**config.mk**
```make
export PLATFORM = asap7
export DESIGN_NAME = pic_host_bus_master
export DESIGN_NICKNAME = d
export VERILOG_FILES = /design/src/rtl/pic_host_bus_master.sv
export SDC_FILE = /design/constraint.sdc
export NUM_CORES = 1
export LEC_CHECK = 0
export BUFFER_PORTS_ARGS = -buffer_cell BUFx2_ASAP7_75t_R
export CAP_MARGIN = 15
export CORE_MARGIN = 1
export CORE_UTILIZATION = 56
export CORNER = WC
export DETAILED_ROUTE_END_ITERATION = 12
export GPL_ROUTABILITY_DRIVEN = 0
export GPL_TIMING_DRIVEN = 0
export MAX_ROUTING_LAYER = M5
export PLACE_DENSITY = 0.9
export SLEW_MARGIN = 0
export SYNTH_ARGS = -nofsm -noshare
export SYNTH_HDL_FRONTEND = slang
export SYNTH_SLANG_ARGS = --single-unit
```
**constraint.sdc**
```tcl
# times in ps, capacitances in fF
create_clock -name clk_i -period 430 [get_ports clk_i]
set_input_delay 21.5 -clock clk_i [delete_from_list [all_inputs] [get_ports clk_i]]
set_output_delay 21.5 -clock clk_i [all_outputs]
set_load 3 [all_outputs]
```
**src/rtl/pic_host_bus_master.sv**
```systemverilog
// Host-side bus master for an 8259-style PIC: sends the ICW/OCW1 init burst, EOI writes,
// and runs the two-pulse INTA acknowledge, capturing the vector on the second pulse.
module pic_host_bus_master #(
  parameter int PULSE_W = 2,
  parameter int GAP     = 2
) (
  input  logic       clk_i,
  input  logic       rst_i,
  input  logic       cfg_start_i,
  input  logic [7:0] cfg_icw1_i,
  input  logic [7:0] cfg_icw2_i,
  input  logic [7:0] cfg_icw3_i,
  input  logic [7:0] cfg_icw4_i,
  input  logic [7:0] cfg_ocw1_i,
  output logic       cfg_busy_o,
  output logic       cfg_done_o,
  output logic       configured_o,
  input  logic       eoi_req_i,
  input  logic [7:0] eoi_cmd_i,
  input  logic       ack_en_i,
  input  logic       int_in_i,
  output logic       cs_n_o,
  output logic       wr_n_o,
  output logic       rd_n_o,
  output logic       inta_n_o,
  output logic       a0_o,
  output logic [7:0] d_out_o,
  output logic       d_oe_o,
  input  logic [7:0] d_in_i,
  output logic [7:0] vec_o,
  output logic       vec_valid_o,
  output logic       busy_o
);

  localparam logic [2:0] IDLE     = 3'd0;
  localparam logic [2:0] W_SETUP  = 3'd1;
  localparam logic [2:0] W_STROBE = 3'd2;
  localparam logic [2:0] W_HOLD   = 3'd3;
  localparam logic [2:0] A_P1     = 3'd4;
  localparam logic [2:0] A_GAP    = 3'd5;
  localparam logic [2:0] A_P2     = 3'd6;
  localparam logic [2:0] A_DONE   = 3'd7;

  localparam logic [3:0] PW_M1  = 4'(PULSE_W - 1);
  localparam logic [3:0] GAP_M1 = 4'(GAP - 1);

  // Sequence pointer values: 0=ICW1 1=ICW2 2=ICW3 3=ICW4 4=OCW1, anything above is "done".
  localparam logic [2:0] SEQ_LAST = 3'd4;

  logic [2:0] state_q, state_d;
  logic [3:0] cnt_q, cnt_d;
  logic [2:0] seq_q, seq_d;
  logic [7:0] icw1_q, icw1_d, icw2_q, icw2_d, icw3_q, icw3_d;
  logic [7:0] icw4_q, icw4_d, ocw1_q, ocw1_d;
  logic       cfg_busy_q, cfg_busy_d;
  logic       cfg_done_q, cfg_done_d;
  logic       configured_q, configured_d;
  logic       eoi_pend_q, eoi_pend_d;
  logic [7:0] eoi_byte_q, eoi_byte_d;
  logic       a0_q, a0_d;
  logic [7:0] data_q, data_d;
  logic [7:0] vec_q, vec_d;
  logic [1:0] sync_q;

  logic       int_s;
  logic       eoi_take;
  logic       eoi_pend_eff;
  logic [7:0] eoi_byte_eff;
  logic [2:0] seq_nxt;

  assign int_s = sync_q[1];

  // Skips ICW3 in single mode (icw1[1]) and ICW4 when IC4 (icw1[0]) is clear.
  function automatic logic [2:0] next_seq(input logic [2:0] cur, input logic [7:0] icw1);
    logic [2:0] n;
    n = cur + 3'd1;
    if (n == 3'd2 && icw1[1])  n = 3'd3;
    if (n == 3'd3 && !icw1[0]) n = 3'd4;
    return n;
  endfunction

  function automatic logic [7:0] seq_byte(input logic [2:0] s, input logic [7:0] b2,
                                          input logic [7:0] b3, input logic [7:0] b4,
                                          input logic [7:0] o1);
    case (s)
      3'd1:    return b2;
      3'd2:    return b3;
      3'd3:    return b4;
      default: return o1;
    endcase
  endfunction

  // A same-cycle eoi_req counts as pending so it can win arbitration immediately.
  assign eoi_take     = eoi_req_i & configured_q;
  assign eoi_pend_eff = eoi_pend_q | eoi_take;
  assign eoi_byte_eff = eoi_take ? eoi_cmd_i : eoi_byte_q;
  assign seq_nxt      = next_seq(seq_q, icw1_q);

  always_comb begin
    state_d      = state_q;
    cnt_d        = cnt_q;
    seq_d        = seq_q;
    icw1_d       = icw1_q;
    icw2_d       = icw2_q;
    icw3_d       = icw3_q;
    icw4_d       = icw4_q;
    ocw1_d       = ocw1_q;
    cfg_busy_d   = cfg_busy_q;
    cfg_done_d   = 1'b0;
    configured_d = configured_q;
    eoi_pend_d   = eoi_pend_q;
    eoi_byte_d   = eoi_byte_q;
    a0_d         = a0_q;
    data_d       = data_q;
    vec_d        = vec_q;

    if (eoi_take) begin
      eoi_pend_d = 1'b1;
      eoi_byte_d = eoi_cmd_i;
    end

    case (state_q)
      IDLE: begin
        if (cfg_start_i) begin
          state_d      = W_SETUP;
          seq_d        = 3'd0;
          cfg_busy_d   = 1'b1;
          configured_d = 1'b0;
          eoi_pend_d   = 1'b0;
          icw1_d       = cfg_icw1_i;
          icw2_d       = cfg_icw2_i;
          icw3_d       = cfg_icw3_i;
          icw4_d       = cfg_icw4_i;
          ocw1_d       = cfg_ocw1_i;
          a0_d         = 1'b0;
          data_d       = cfg_icw1_i;
        end else if (eoi_pend_eff) begin
          state_d    = W_SETUP;
          eoi_pend_d = 1'b0;
          a0_d       = 1'b0;
          data_d     = eoi_byte_eff;
        end else if (int_s && ack_en_i && configured_q) begin
          state_d = A_P1;
          cnt_d   = PW_M1;
        end
      end
      W_SETUP: begin
        state_d = W_STROBE;
        cnt_d   = PW_M1;
      end
      W_STROBE: begin
        if (cnt_q == 4'd0) state_d = W_HOLD;
        else               cnt_d   = cnt_q - 4'd1;
      end
      W_HOLD: begin
        if (cfg_busy_q && seq_nxt <= SEQ_LAST) begin
          state_d = W_SETUP;
          seq_d   = seq_nxt;
          a0_d    = 1'b1;
          data_d  = seq_byte(seq_nxt, icw2_q, icw3_q, icw4_q, ocw1_q);
        end else begin
          state_d = IDLE;
          if (cfg_busy_q) begin
            cfg_busy_d   = 1'b0;
            cfg_done_d   = 1'b1;
            configured_d = 1'b1;
          end
        end
      end
      A_P1: begin
        if (cnt_q == 4'd0) begin
          state_d = A_GAP;
          cnt_d   = GAP_M1;
        end else begin
          cnt_d = cnt_q - 4'd1;
        end
      end
      A_GAP: begin
        if (cnt_q == 4'd0) begin
          state_d = A_P2;
          cnt_d   = PW_M1;
        end else begin
          cnt_d = cnt_q - 4'd1;
        end
      end
      A_P2: begin
        if (cnt_q == 4'd0) begin
          state_d = A_DONE;
          vec_d   = d_in_i;
        end else begin
          cnt_d = cnt_q - 4'd1;
        end
      end
      A_DONE:  state_d = IDLE;
      default: state_d = IDLE;
    endcase
  end

  always_ff @(posedge clk_i) begin
    if (rst_i) begin
      state_q      <= IDLE;
      cnt_q        <= 4'd0;
      seq_q        <= 3'd0;
      icw1_q       <= 8'h00;
      icw2_q       <= 8'h00;
      icw3_q       <= 8'h00;
      icw4_q       <= 8'h00;
      ocw1_q       <= 8'h00;
      cfg_busy_q   <= 1'b0;
      cfg_done_q   <= 1'b0;
      configured_q <= 1'b0;
      eoi_pend_q   <= 1'b0;
      eoi_byte_q   <= 8'h00;
      a0_q         <= 1'b0;
      data_q       <= 8'h00;
      vec_q        <= 8'h00;
      sync_q       <= 2'b00;
    end else begin
      state_q      <= state_d;
      cnt_q        <= cnt_d;
      seq_q        <= seq_d;
      icw1_q       <= icw1_d;
      icw2_q       <= icw2_d;
      icw3_q       <= icw3_d;
      icw4_q       <= icw4_d;
      ocw1_q       <= ocw1_d;
      cfg_busy_q   <= cfg_busy_d;
      cfg_done_q   <= cfg_done_d;
      configured_q <= configured_d;
      eoi_pend_q   <= eoi_pend_d;
      eoi_byte_q   <= eoi_byte_d;
      a0_q         <= a0_d;
      data_q       <= data_d;
      vec_q        <= vec_d;
      sync_q       <= {sync_q[0], int_in_i};
    end
  end

  logic in_write;
  assign in_write = (state_q == W_SETUP) || (state_q == W_STROBE) || (state_q == W_HOLD);

  assign cs_n_o       = ~in_write;
  assign wr_n_o       = ~(state_q == W_STROBE);
  assign rd_n_o       = 1'b1;
  assign inta_n_o     = ~((state_q == A_P1) || (state_q == A_P2));
  assign a0_o         = a0_q;
  assign d_out_o      = data_q;
  assign d_oe_o       = in_write;
  assign vec_o        = vec_q;
  assign vec_valid_o  = (state_q == A_DONE);
  assign busy_o       = (state_q != IDLE);
  assign cfg_busy_o   = cfg_busy_q;
  assign cfg_done_o   = cfg_done_q;
  assign configured_o = configured_q;

endmodule
```
# == Word level (Yosys, flattened, before mapping) ==
# Cells that the tools add are included.
# totals
out_inout_bits,27
register_bits,75
in_bits,62
# op_classes
n_reduce_logical,25
n_lt_le_gt_ge,1
n_bitwise,6
mux,42
eq_ne,26
n_addsub,2
# op_table
cell,n
3-bit 2-to-1 mux,11
8-bit 2-to-1 mux,4
"2-bit inequality test, second input constant",12
3-bit one-hot mux with 8 select lines,1
8-bit one-hot mux with 3 select lines,1
4-bit 2-to-1 mux,5
"3-bit by 2-bit equality test with 1-bit output, second input constant",6
4-bit one-hot mux with 4 select lines,1
8-bit one-hot mux with 2 select lines,1
1-bit 2-to-1 mux,14
"3-bit equality test, second input constant",4
5-bit AND reduction,2
3-bit AND reduction,3
"3-bit by 1-bit equality test with 1-bit output, second input constant",2
1-bit one-hot mux with 2 select lines,3
3-bit one-hot mux with 2 select lines,1
1-bit logical AND,5
4-bit logical NOT,1
"4-bit inequality test, second input constant",1
1-bit NOT,4
2-bit AND reduction,2
4-bit AND reduction,1
4-bit nonzero test,1
2-bit OR reduction,2
other kinds (12),14

# == Depth between registers and ports, before layout ==
# Gate-level depths: netlist (run 1).
# logic_depth
word_depth,11
mapped_depth,8
depth_no_buf,6

# == Worst setup path before layout (run 1) ==
# OpenSTA, ideal clock, no wires.
# synth_timing
kind,register to register
from,reg cnt_q[0]
to,"reg vec_q[6], in the netlist vec_o[6]"
n_path_buf,3
setup_slack_ps,15.4
setup_time_ps,27.6
t_required_ps,402.4
stages_incl_launch_ff,9
period_less_slack_ps,414.6
arrival_time_ps,387.1
path_cell_list,DFFHQNx1 -> AND4x1 -> INVx1 -> OR3x1 -> BUFx3 -> BUFx3 -> NAND2x1 -> OA211x2 -> BUFx2
# synth_via
elab_chain_cells,2
# synth_rtl
element,line_no,text
"start, declared",51,"logic [3:0] cnt_q, cnt_d;"
"start signal, assigned",220,cnt_q <= cnt_d;
4-bit logical NOT,187,if (cnt_q == 4'd0) begin
2-bit AND reduction (no line),n/a,
"end signal, assigned",234,vec_q <= vec_d;
"end, declared",62,"logic [7:0] vec_q, vec_d;"
# No other way between the ends.
# A chain may end at the register's enable or synchronous reset.

# == Final worst setup path (run 1) ==
# layout_timing
from,reg seq_q[0]
to,"reg data_q[5], in the netlist d_out_o[5]"
# layout_via
elab_chain_cells,11
elab_cells_between_ends,17
# layout_rtl
element,line_no,text
"start, declared",52,"logic [2:0] seq_q, seq_d;"
"start signal, assigned",221,seq_q <= seq_d;
3-bit by 1-bit adder with 3-bit output *,76,n = cur + 3'd1;
3-bit by 2-bit equality test with 1-bit output,77,if (n == 3'd2 && icw1[1]) n = 3'd3;
1-bit logical AND,77,
3-bit 2-to-1 mux *,77,
3-bit by 2-bit equality test with 1-bit output,78,if (n == 3'd3 && !icw1[0]) n = 3'd4;
1-bit logical AND,78,
3-bit 2-to-1 mux *,78,
3-bit less-or-equal comparator (tied with other cells),156,if (cfg_busy_q && seq_nxt <= SEQ_LAST) begin
1-bit logical AND or 8-bit one-hot mux with 3 select lines (tied branches),"156, 85",
2-bit inequality test (no line) or 8-bit 2-to-1 mux (tied branches),n/a,
3-bit AND reduction (no line) or 8-bit one-hot mux with 2 select lines (tied branches),n/a,
"end signal, assigned",233,data_q <= data_d;
"end, declared",61,"logic [7:0] data_q, data_d;"
# Mark *: on every way between the ends. The rest lies on a longest branch, timed or not. The select of a mux whose other input is x is not followed.

==> impl_metrics.csv, run 1 <==
group,metric,value,unit
clock_tree,cts_tree,"done",
global_routing,grt_max_degree,12,
logic_synthesis,synth_nets,525,
detailed_routing,via_per_inst,6.79,
min_path,hp-class,"input pin to flop",
logic_synthesis,synthCells,463,
setup_path,end_kind,"flop",
timing,final-setup-viol-count,0,
setup_path,critPathKind,"flop to flop",
floorplanning,ios,89,
placement,dp.cells,623,
finish,final_nets,696,
timing,fin_ws,1.64,ps
floorplanning,initial_core_util,57.4,%
timing,hold_viol,0,
pwr,leakagePower,1020,nW
pwr,power_density,6120,mW/mm2
floorplanning,die_w,12.2,um
timing,max_slew_margin,64.7,%
flow_run,max_cap_viol_count,0,
clock_tree,root_buffer,"BUFx2",
timing,report.final.slew_viol_count,0,
clock_tree,cts_buffers,9,
logic_synthesis,yosysSeqAreaShare,37.6,%
clock_tree,clk_path_buf_depth,2,
logic_synthesis,ys_ff_latch,75,
global_routing,gr-total-overflow,0,
detailed_routing,wire_per_inst,1.92,um
timing,rsz0062_at_grt,"true",
logic_synthesis,syn_area_per_cell,0.126,um2
finish,instances_no_fill,712,
setup_path,arrival,507,ps
setup_path,crit_fanout,8,
min_path,holdPathStages,5,
finish,antenna_cells,0,
logic_synthesis,yosys_warnings,1,
global_routing,track_usage,14.5,%
setup_path,required,508,ps
finish,final_cell_mix,"BUFx2, DFFHQNx1, OA211x2",
global_routing,grt_pass1_wl,2.16,mm
timing,finalCritPeriodShare,99.6,%
pwr,peakVddDrop,2.55,mV
floorplanning,dieArea,149,um2
logic_synthesis,synth-async-reset-ratio,0,%
timing,worst_slew_pin_slew,113,ps
finish,drive_gt1_share,59.6,%
detailed_routing,dr.pass1.iters,4,
detailed_routing,vias,4831,
logic_synthesis,synth.distinct_cells,35,
timing,finalClockSkew,9.37,ps
timing,fmax,2.33,GHz
finish,final_common_cell,"BUFx2",
clock_tree,insertion_delay,98,ps
placement,dpl.hpwl,923,um
clock_tree,htree_num_levels,3,
setup_path,ff2ff_path_depth,7,
placement,place_ws,-17.8,ps
logic_synthesis,syn_area,58.2,um2
detailed_routing,drtIter0Drc,109,
status,status,"complete, no violations",
logic_synthesis,synth_flop_cell,"DFFHQNx1",
floorplanning,die_y,12.2,um
detailed_routing,antenna_left,0,
clock_tree,cts_sinks,75,
setup_path,crit_path_start_kind,"flop",
timing,fin_crit,428,ps
global_routing,grt_pass1_vias,4623,
detailed_routing,drc,0,
detailed_routing,finalWirelength,1.37,mm
clock_tree,path_clk_slew,56,ps
floorplanning,core-area,101,um2
floorplanning,rows,37,
finish,area_growth,26.7,%
placement,portBuffers,86,
==> critical path: stages, from the launching register on <==
cell,delay [ps]
DFFHQNx1,98
BUFx6f,36
OR4x2,90
OA22x2,46
OA211x2,56
OAI21x1,15
AO32x1,40
BUFx3,26
==> stage by stage <==
stage | total power [mW] | cell area [um2] | hold slack [ps] | utilization (%) | setup TNS, ps
final | 0.452 | 73.7 | 3.27 | 72.7 | 0
after global placement | 0.355 | 66.6 | 57.4 | 65.7 | -59.1
after global routing | 0.465 | 73.7 | -0.344 | 72.7 | -25.7
after CTS | 0.447 | 72.7 | 4.62 | 71.7 | 0
after detailed placement | 0.357 | 66.6 | 57.2 | 65.7 | -75.8
after floorplan | 0.329 | 58.2 | 31.1 | - | 0
==> registers in the layout (all words and copies together) (netlist names) <==
register      count
d_out_o           8
icw1_q            2
state_q           3
configured_o      1
icw2_q            8
ocw1_q            8
eoi_byte_q        8
cnt_q             4
eoi_pend_q        1
cfg_done_o        1
icw4_q            8
a0_o              1
cfg_busy_o        1
vec_o             8
icw3_q            8
seq_q             3
sync_q            2
==> cells in the mapped netlist (4+ instances only) <==
master,count,share of area [%]
DFFHQNx1,75,38
BUFx2,71,8.9
OA211x2,69,14
NAND2x1,53,8.0
INVx1,38,2.9
AO21x1,22,3.3
NOR2x1,14,2.1
OA21x2,14,2.5
OAI21x1,14,2.8
OR3x1,14,2.1
BUFx3,11,1.7
AND2x2,7,1.1
AO32x1,7,1.4
AOI21x1,7,1.4
OA22x2,6,1.5
AND3x1,5,0.75
BUFx6f,5,1.3
AOI211x1,4,1.2
OR2x2,4,0.60
==> per-layer routing <==
metal / wire [um] / GRT usage, % / up-vias
M7: 0 / - / -
M6: 0 / - / 0
M5: 71 / 4.15 / 0
M4: 162 / 3.77 / 76
M3: 678 / 22.7 / 403
M2: 458 / 23.8 / 2469
M1: - / - / 1883
==> final timing paths <==
check	from	slack, ps	end
max	seq_q[0]	2	d_out_o[5]
min	ack_en_i	3	state_q[2]
max reg2reg	seq_q[0]	2	d_out_o[5]
min reg2reg	sync_q[0]	74	sync_q[1]
==> cells by family after synthesis <==
| group | count (synthesis) | share of synthesized area, % |
|---|---|---|
| AO/OA/AOI/OAI | 148 | 29.5 |
| buffers and inverters | 131 | 15.8 |
| flip-flops | 75 | 37.6 |
| other | 1 | 0.0752 |
| AND/OR/NAND/NOR | 108 | 17.1 |
==> cell type report <==
type                    instances  area, um2
fillers                       479       27.7
multi-input cells             256       27.3
flip-flops and latches         75       21.9
repair buffers                165       12.2
plain buffers                  83       6.79
well taps                      74       2.16
inverters                      43       2.11
clock buffers                  14       1.24
clock inverters                 1     0.0729
tie cells                       1     0.0437
==> report_power, final <==
part           switching (mW)  internal (mW)
sequential             0.0137          0.192
combinational          0.0732         0.0833
clock                  0.0531         0.0349
==> repair_timing <==
| action | CTS | global route |
|---|---|---|
| hold buffers | 54 | 0 |
| setup endpoints to repair | 16 | 39 |
| endpoints found under the hold margin | 52 | 0 |
| gates cloned | 0 | 1 |
| setup buffers | 10 | 14 |
| gates resized for setup | 4 | 17 |
| pin swaps | 4 | 20 |
Note: power is estimated with default switching activity, not from simulation.
==> inputs of run 2 (changes only) <==
Settings changed: GPL_TIMING_DRIVEN 0 to 1.
==> impl_metrics.csv, run 2 (synthesis gave the netlist of run 1 again) <==
group,metric,value,unit
floorplanning,ios,89,
placement,dpl.hpwl,834,um
placement,dp.cells,560,
global_routing,grt_pass1_wl,2.14,mm
clock_tree,root_buffer,"BUFx2",
finish,register_area,21.9,um2
setup_path,arrival,509,ps
global_routing,grt_pass1_vias,4549,
finish,instances_no_fill,706,
detailed_routing,finalWirelength,1.36,mm
clock_tree,htree_num_levels,3,
timing,max_slew_margin,9.21,%
global_routing,grt_max_degree,64,
clock_tree,insertion_delay,107,ps
timing,worst_slew_pin_slew,291,ps
timing,final-setup-viol-count,0,
finish,multiInputGateArea,27.2,um2
setup_path,crit_path_start_kind,"flop",
timing,fmax,2.33,GHz
finish,final_cell_mix,"BUFx2, DFFHQNx1, OA211x2",
setup_path,slowest_stage,"DFFHQNx1",
detailed_routing,drc,0,
clock_tree,cts_buffers,9,
global_routing,gr-total-overflow,0,
detailed_routing,drtIter0Drc,139,
clock_tree,cts_tree,"done",
pwr,peakVddDrop,3.01,mV
pwr,power_density,6210,mW/mm2
timing,finalClockSkew,13.3,ps
floorplanning,dieArea,149,um2
setup_path,crit_chain,"BUFx2 > NAND3x1 > BUFx2 > OA22x2 > OA211x2 > OAI21x1 > AO32x1",
setup_path,crit_family,"compound AO/OA/AOI/OAI gates",
finish,postLayoutCellArea,73.5,um2
status,status,"complete, no violations",
pwr,leakagePower,928,nW
finish,fill_cells,411,
finish,final_common_cell,"BUFx2",
timing,finalCritPeriodShare,99.9,%
setup_path,critPathKind,"flop to flop",
detailed_routing,wire_per_inst,1.93,um
setup_path,timing.critical_path.buf_inv,2,
detailed_routing,vias,4819,
placement,portBuffers,87,
detailed_routing,antenna_left,0,
flow_run,max_cap_viol_count,0,
finish,antenna_cells,0,
finish,area_growth,26.3,%
clock_tree,cts_sinks,75,
floorplanning,core-area,101,um2
floorplanning,die_w,12.2,um
setup_path,crit_fanout,6,
timing,hold_viol,0,
finish,drive_gt1_share,59.0,%
floorplanning,die_y,12.2,um
detailed_routing,via_per_inst,6.83,
clock_tree,clk_path_buf_depth,2,
clock_tree,path_clk_slew,73,ps
floorplanning,rows,37,
global_routing,track_usage,14.3,%
setup_path,end_kind,"flop",
timing,report.final.slew_viol_count,0,
timing,fin_crit,430,ps
finish,final_nets,689,
placement,placed_area,61.5,um2
setup_path,required,510,ps
floorplanning,initial_core_util,57.4,%
setup_path,cp_slowest_stage_delay,120,ps
detailed_routing,dr.pass1.iters,4,
min_path,hp-class,"input pin to flop",
setup_path,cp_common_cell,"BUFx2",
## run 2: per-layer routing
layer | vias up | wire [um] | GRT usage (%)
M1 | 1871 | - | -
M2 | 2514 | 469 | 22.8
M3 | 369 | 695 | 23.5
M4 | 65 | 139 | 3.48
M5 | 0 | 60 | 3.40
M6 | 0 | 0 | -
M7 | - | 0 | -
## run 2: timing repair
item                                   in CTS  in global routing
endpoints found under the hold margin      53                 28
setup endpoints to repair                   7                  8
gates resized for setup                     1                  2
setup buffers                               1                  3
hold buffers                              103                 23
## run 2: layout make-up
class	count	area share [%]
multi-input cells	256	37.0
clock buffers	10	1.17
flip-flops and latches	75	29.8
tie cells	1	0.0595
clock inverters	6	2.08
inverters	43	2.80
well taps	74	2.94
repair buffers	241	24.2
## run 2: power by group
group          switching [mW]  leakage (nW)  internal, mW
clock                  0.0706          26.5        0.0350
combinational          0.0679           701        0.0729
sequential             0.0164           201         0.193
total                   0.155           928         0.301
## run 2: metrics by stage
step           hold WS [ps]  setup WS, ps  power, mW  util (%)  setup TNS (ps)
2_1_floorplan          31.1          15.4      0.329         -               0
3_3_place_gp           57.4          21.0      0.336      60.6               0
3_5_place_dp           57.7          11.5      0.338      60.6               0
4_1_cts               0.893          1.85      0.450      70.5               0
5_1_grt               0.161         -3.64      0.468      72.4           -5.16
6_report               1.44         0.266      0.456      72.4               0
## run 2: final timing paths
| path | startpoint | endpoint | slack [ps] | cells past startpoint |
|---|---|---|---|---|
| max | seq_q[1] | d_out_o[3] | 0.3 | 7 |
| min | rst_i | cnt_q[2] | 1 | 3 |
| max reg2reg | seq_q[1] | d_out_o[3] | 0.3 | 7 |
| min reg2reg | sync_q[0] | sync_q[1] | 72 | 1 |
## run 2: tightest hold or removal path, cell delays in order
cell,delay [ps]
BUFx2,22
BUFx2,68
AOI21x1,27
==> inputs of run 3 (changes only) <==
Settings changed: ABC_AREA set to 1, CORE_UTILIZATION 56 to 40, PLACE_DENSITY 0.9 to 0.7.
==> impl_metrics.csv, run 3 <==
group,metric,value,unit
logic_synthesis,synth_most_common_cell,"DFFHQNx1",
global_routing,track_usage,10.0,%
logic_synthesis,netlist.area_leader.share,37.5,%
logic_synthesis,syn_area_per_cell,0.126,um2
setup_path,critPathKind,"flop to flop",
timing,fin_crit,414,ps
finish,instances_no_fill,718,
finish,fill_cells,741,
setup_path,r2r_start,"state_q[1]",
logic_synthesis,syn_area,58.4,um2
flow_run,max_cap_viol_count,0,
finish,antenna_cells,0,
timing,finalClockSkew,5.07,ps
pwr,total_power,0.674,mW
placement,dpl.hpwl,904,um
timing,finalCritPeriodShare,96.3,%
finish,multiInputGateArea,29.7,um2
logic_synthesis,synthCells,464,
clock_tree,cts_sinks,75,
detailed_routing,dr.pass1.iters,4,
detailed_routing,wire_per_inst,1.66,um
timing,fin_hold_ws,8.74,ps
min_path,hp-class,"input pin to flop",
setup_path,arrival,487,ps
floorplanning,die_w,14.1,um
logic_synthesis,netlist_top_cells_count,"DFFHQNx1, NAND2x1, OA21x2",
clock_tree,cts_buffers,9,
clock_tree,insertion_delay,91,ps
setup_path,required,503,ps
timing,max_slew_margin,42.0,%
timing,fin_setup_tns,0,ps
timing,worst_slew_pin_slew,186,ps
placement,portBuffers,87,
clock_tree,path_clk_slew,34,ps
pwr,power_density,9230,mW/mm2
finish,postLayoutCellArea,73.0,um2
logic_synthesis,yosysSeqAreaShare,37.5,%
finish,area_growth,25.1,%
pwr,leakagePower,905,nW
logic_synthesis,netlist_top_cells_area,"DFFHQNx1, OA21x2, NAND2x1, NOR2x1, OAI21x1",
setup_path,crit_path_start_kind,"flop",
clock_tree,clk_path_buf_depth,2,
detailed_routing,wl_m3,585,um
floorplanning,core-area,143,um2
global_routing,grt_pass1_vias,4276,
setup_path,cp-startpoint,"state_q[1]",
floorplanning,dieArea,198,um2
placement,dp.cells,612,
detailed_routing,via_per_inst,5.94,
setup_path,end_kind,"flop",
detailed_routing,drc,0,
clock_tree,cts_tree,"done",
pwr,peakVddDrop,2.18,mV
finish,final_cell_mix,"BUFx2, DFFHQNx1, NAND2x1",
detailed_routing,vias,4264,
logic_synthesis,synth_flop_cell,"DFFHQNx1",
finish,final_nets,687,
timing,report.final.slew_viol_count,0,
timing,fmax,2.41,GHz
logic_synthesis,synth_nets,526,
finish,drive_gt1_share,54.1,%
clock_tree,root_buffer,"BUFx4",
timing,final-setup-viol-count,0,
detailed_routing,wl_m4,76,um
logic_synthesis,yosys_warnings,1,
finish,register_area,21.9,um2
global_routing,gr-total-overflow,0,
placement,placed_area,64.9,um2
status,status,"complete, no violations",
setup_path,crit_fanout,15,
detailed_routing,finalWirelength,1.19,mm
detailed_routing,drtIter0Drc,70,
floorplanning,rows,44,
min_path,hp-start,"ack_en_i",
timing,hold_viol,0,
detailed_routing,antenna_left,0,
floorplanning,die_y,14.1,um
detailed_routing,wl_m2,478,um
logic_synthesis,synth.distinct_cells,33,
floorplanning,ios,89,
global_routing,grt_max_degree,25,
timing,rsz0062_at_grt,"false",
logic_synthesis,ys_ff_latch,75,
logic_synthesis,yosys.area.top_type,"DFFHQNx1",
logic_synthesis,synth-async-reset-ratio,0,%
global_routing,grt_pass1_wl,1.95,mm
floorplanning,initial_core_util,40.8,%
clock_tree,htree_num_levels,3,
finish,final_common_cell,"BUFx2",
run 3: cell types whose count changed after synthesis, moves of 6 or more:
cell and change:
BUFx2 -33, OR3x1 -11, INVx2 +6, INVx1 +7, NOR2x1 +21, OA21x2 +36
AO32x1 -7, OR2x2 +6, BUFx3 -7, AND2x2 +10, OA211x2 -44, OA22x2 -6
AOI21x1 +14, OAI21x1 +12
run 3: worst max-delay path, stage by stage, from the launching register on:
cell,delay (ps)
DFFHQNx1,100
BUFx2,58
AND2x2,45
AND3x4,45
INVx2,22
BUFx5,55
NAND2x1,24
OA211x2,41
run 3: worst paths after layout:
kind | end | cells after the start | slack [ps]
worst max register to register | icw3_q[6] | 7 | 16
worst max-delay path | icw3_q[6] | 7 | 16
worst min-delay path | state_q[1] | 4 | 9
worst min register to register | sync_q[1] | 1 | 73
run 3: kinds of logic (layout without fill, tap and decap cells):
kind of cell / after synthesis / after routing / share of synthesized area (%)
flops: 75 / 75 / 37.5
other cells: 1 / 1 / 0.0749
buf+inv: 102 / 268 / 11.5
compound gates: 144 / 144 / 27.2
xor+xnor: 1 / 1 / 0.275
simple gates: 141 / 141 / 23.5
run 3: stage by stage:
step,setup slack (ps),util (%)
after floorplan,8.63,-
after global placement,21.1,45.3
after detailed placement,14.1,45.3
after CTS,9.48,50.8
after global routing,0.00266,51.0
final,15.8,51.0
run 3: layout make-up:
class                      instances  share of cell area (%)
tie                                1                  0.0599
inverter                          54                    3.49
timing repair buffer             198                    20.1
clock inverter                     4                   0.399
clock buffer                      12                    1.74
sequential                        75                    30.0
tap                               88                    3.51
multi-input combinational        286                    40.7
run 3: per-layer routing:
metal	track usage, %	up-vias	part of all wire, %
M5	3.06	0	4.4
M7	-	-	0
M6	-	0	0
M2	16.9	2234	40
M1	-	1803	-
M4	2.31	64	6.4
M3	15.4	163	49
run 3: repair_timing:
item | CTS | global route
resized for setup | 0 | 3
setup buffers | 0 | 3
endpoints found under the setup margin | 0 | 4
hold buffers | 85 | 2
hold endpoints to repair | 52 | 2
run 3: power by group:
group	internal [mW]	switching (mW)	total, mW	leakage, nW
sequential	0.232	0.0241	0.256	201
clock	0.0436	0.0564	0.100	25.2
combinational	0.142	0.175	0.318	679
total	0.417	0.256	0.674	905
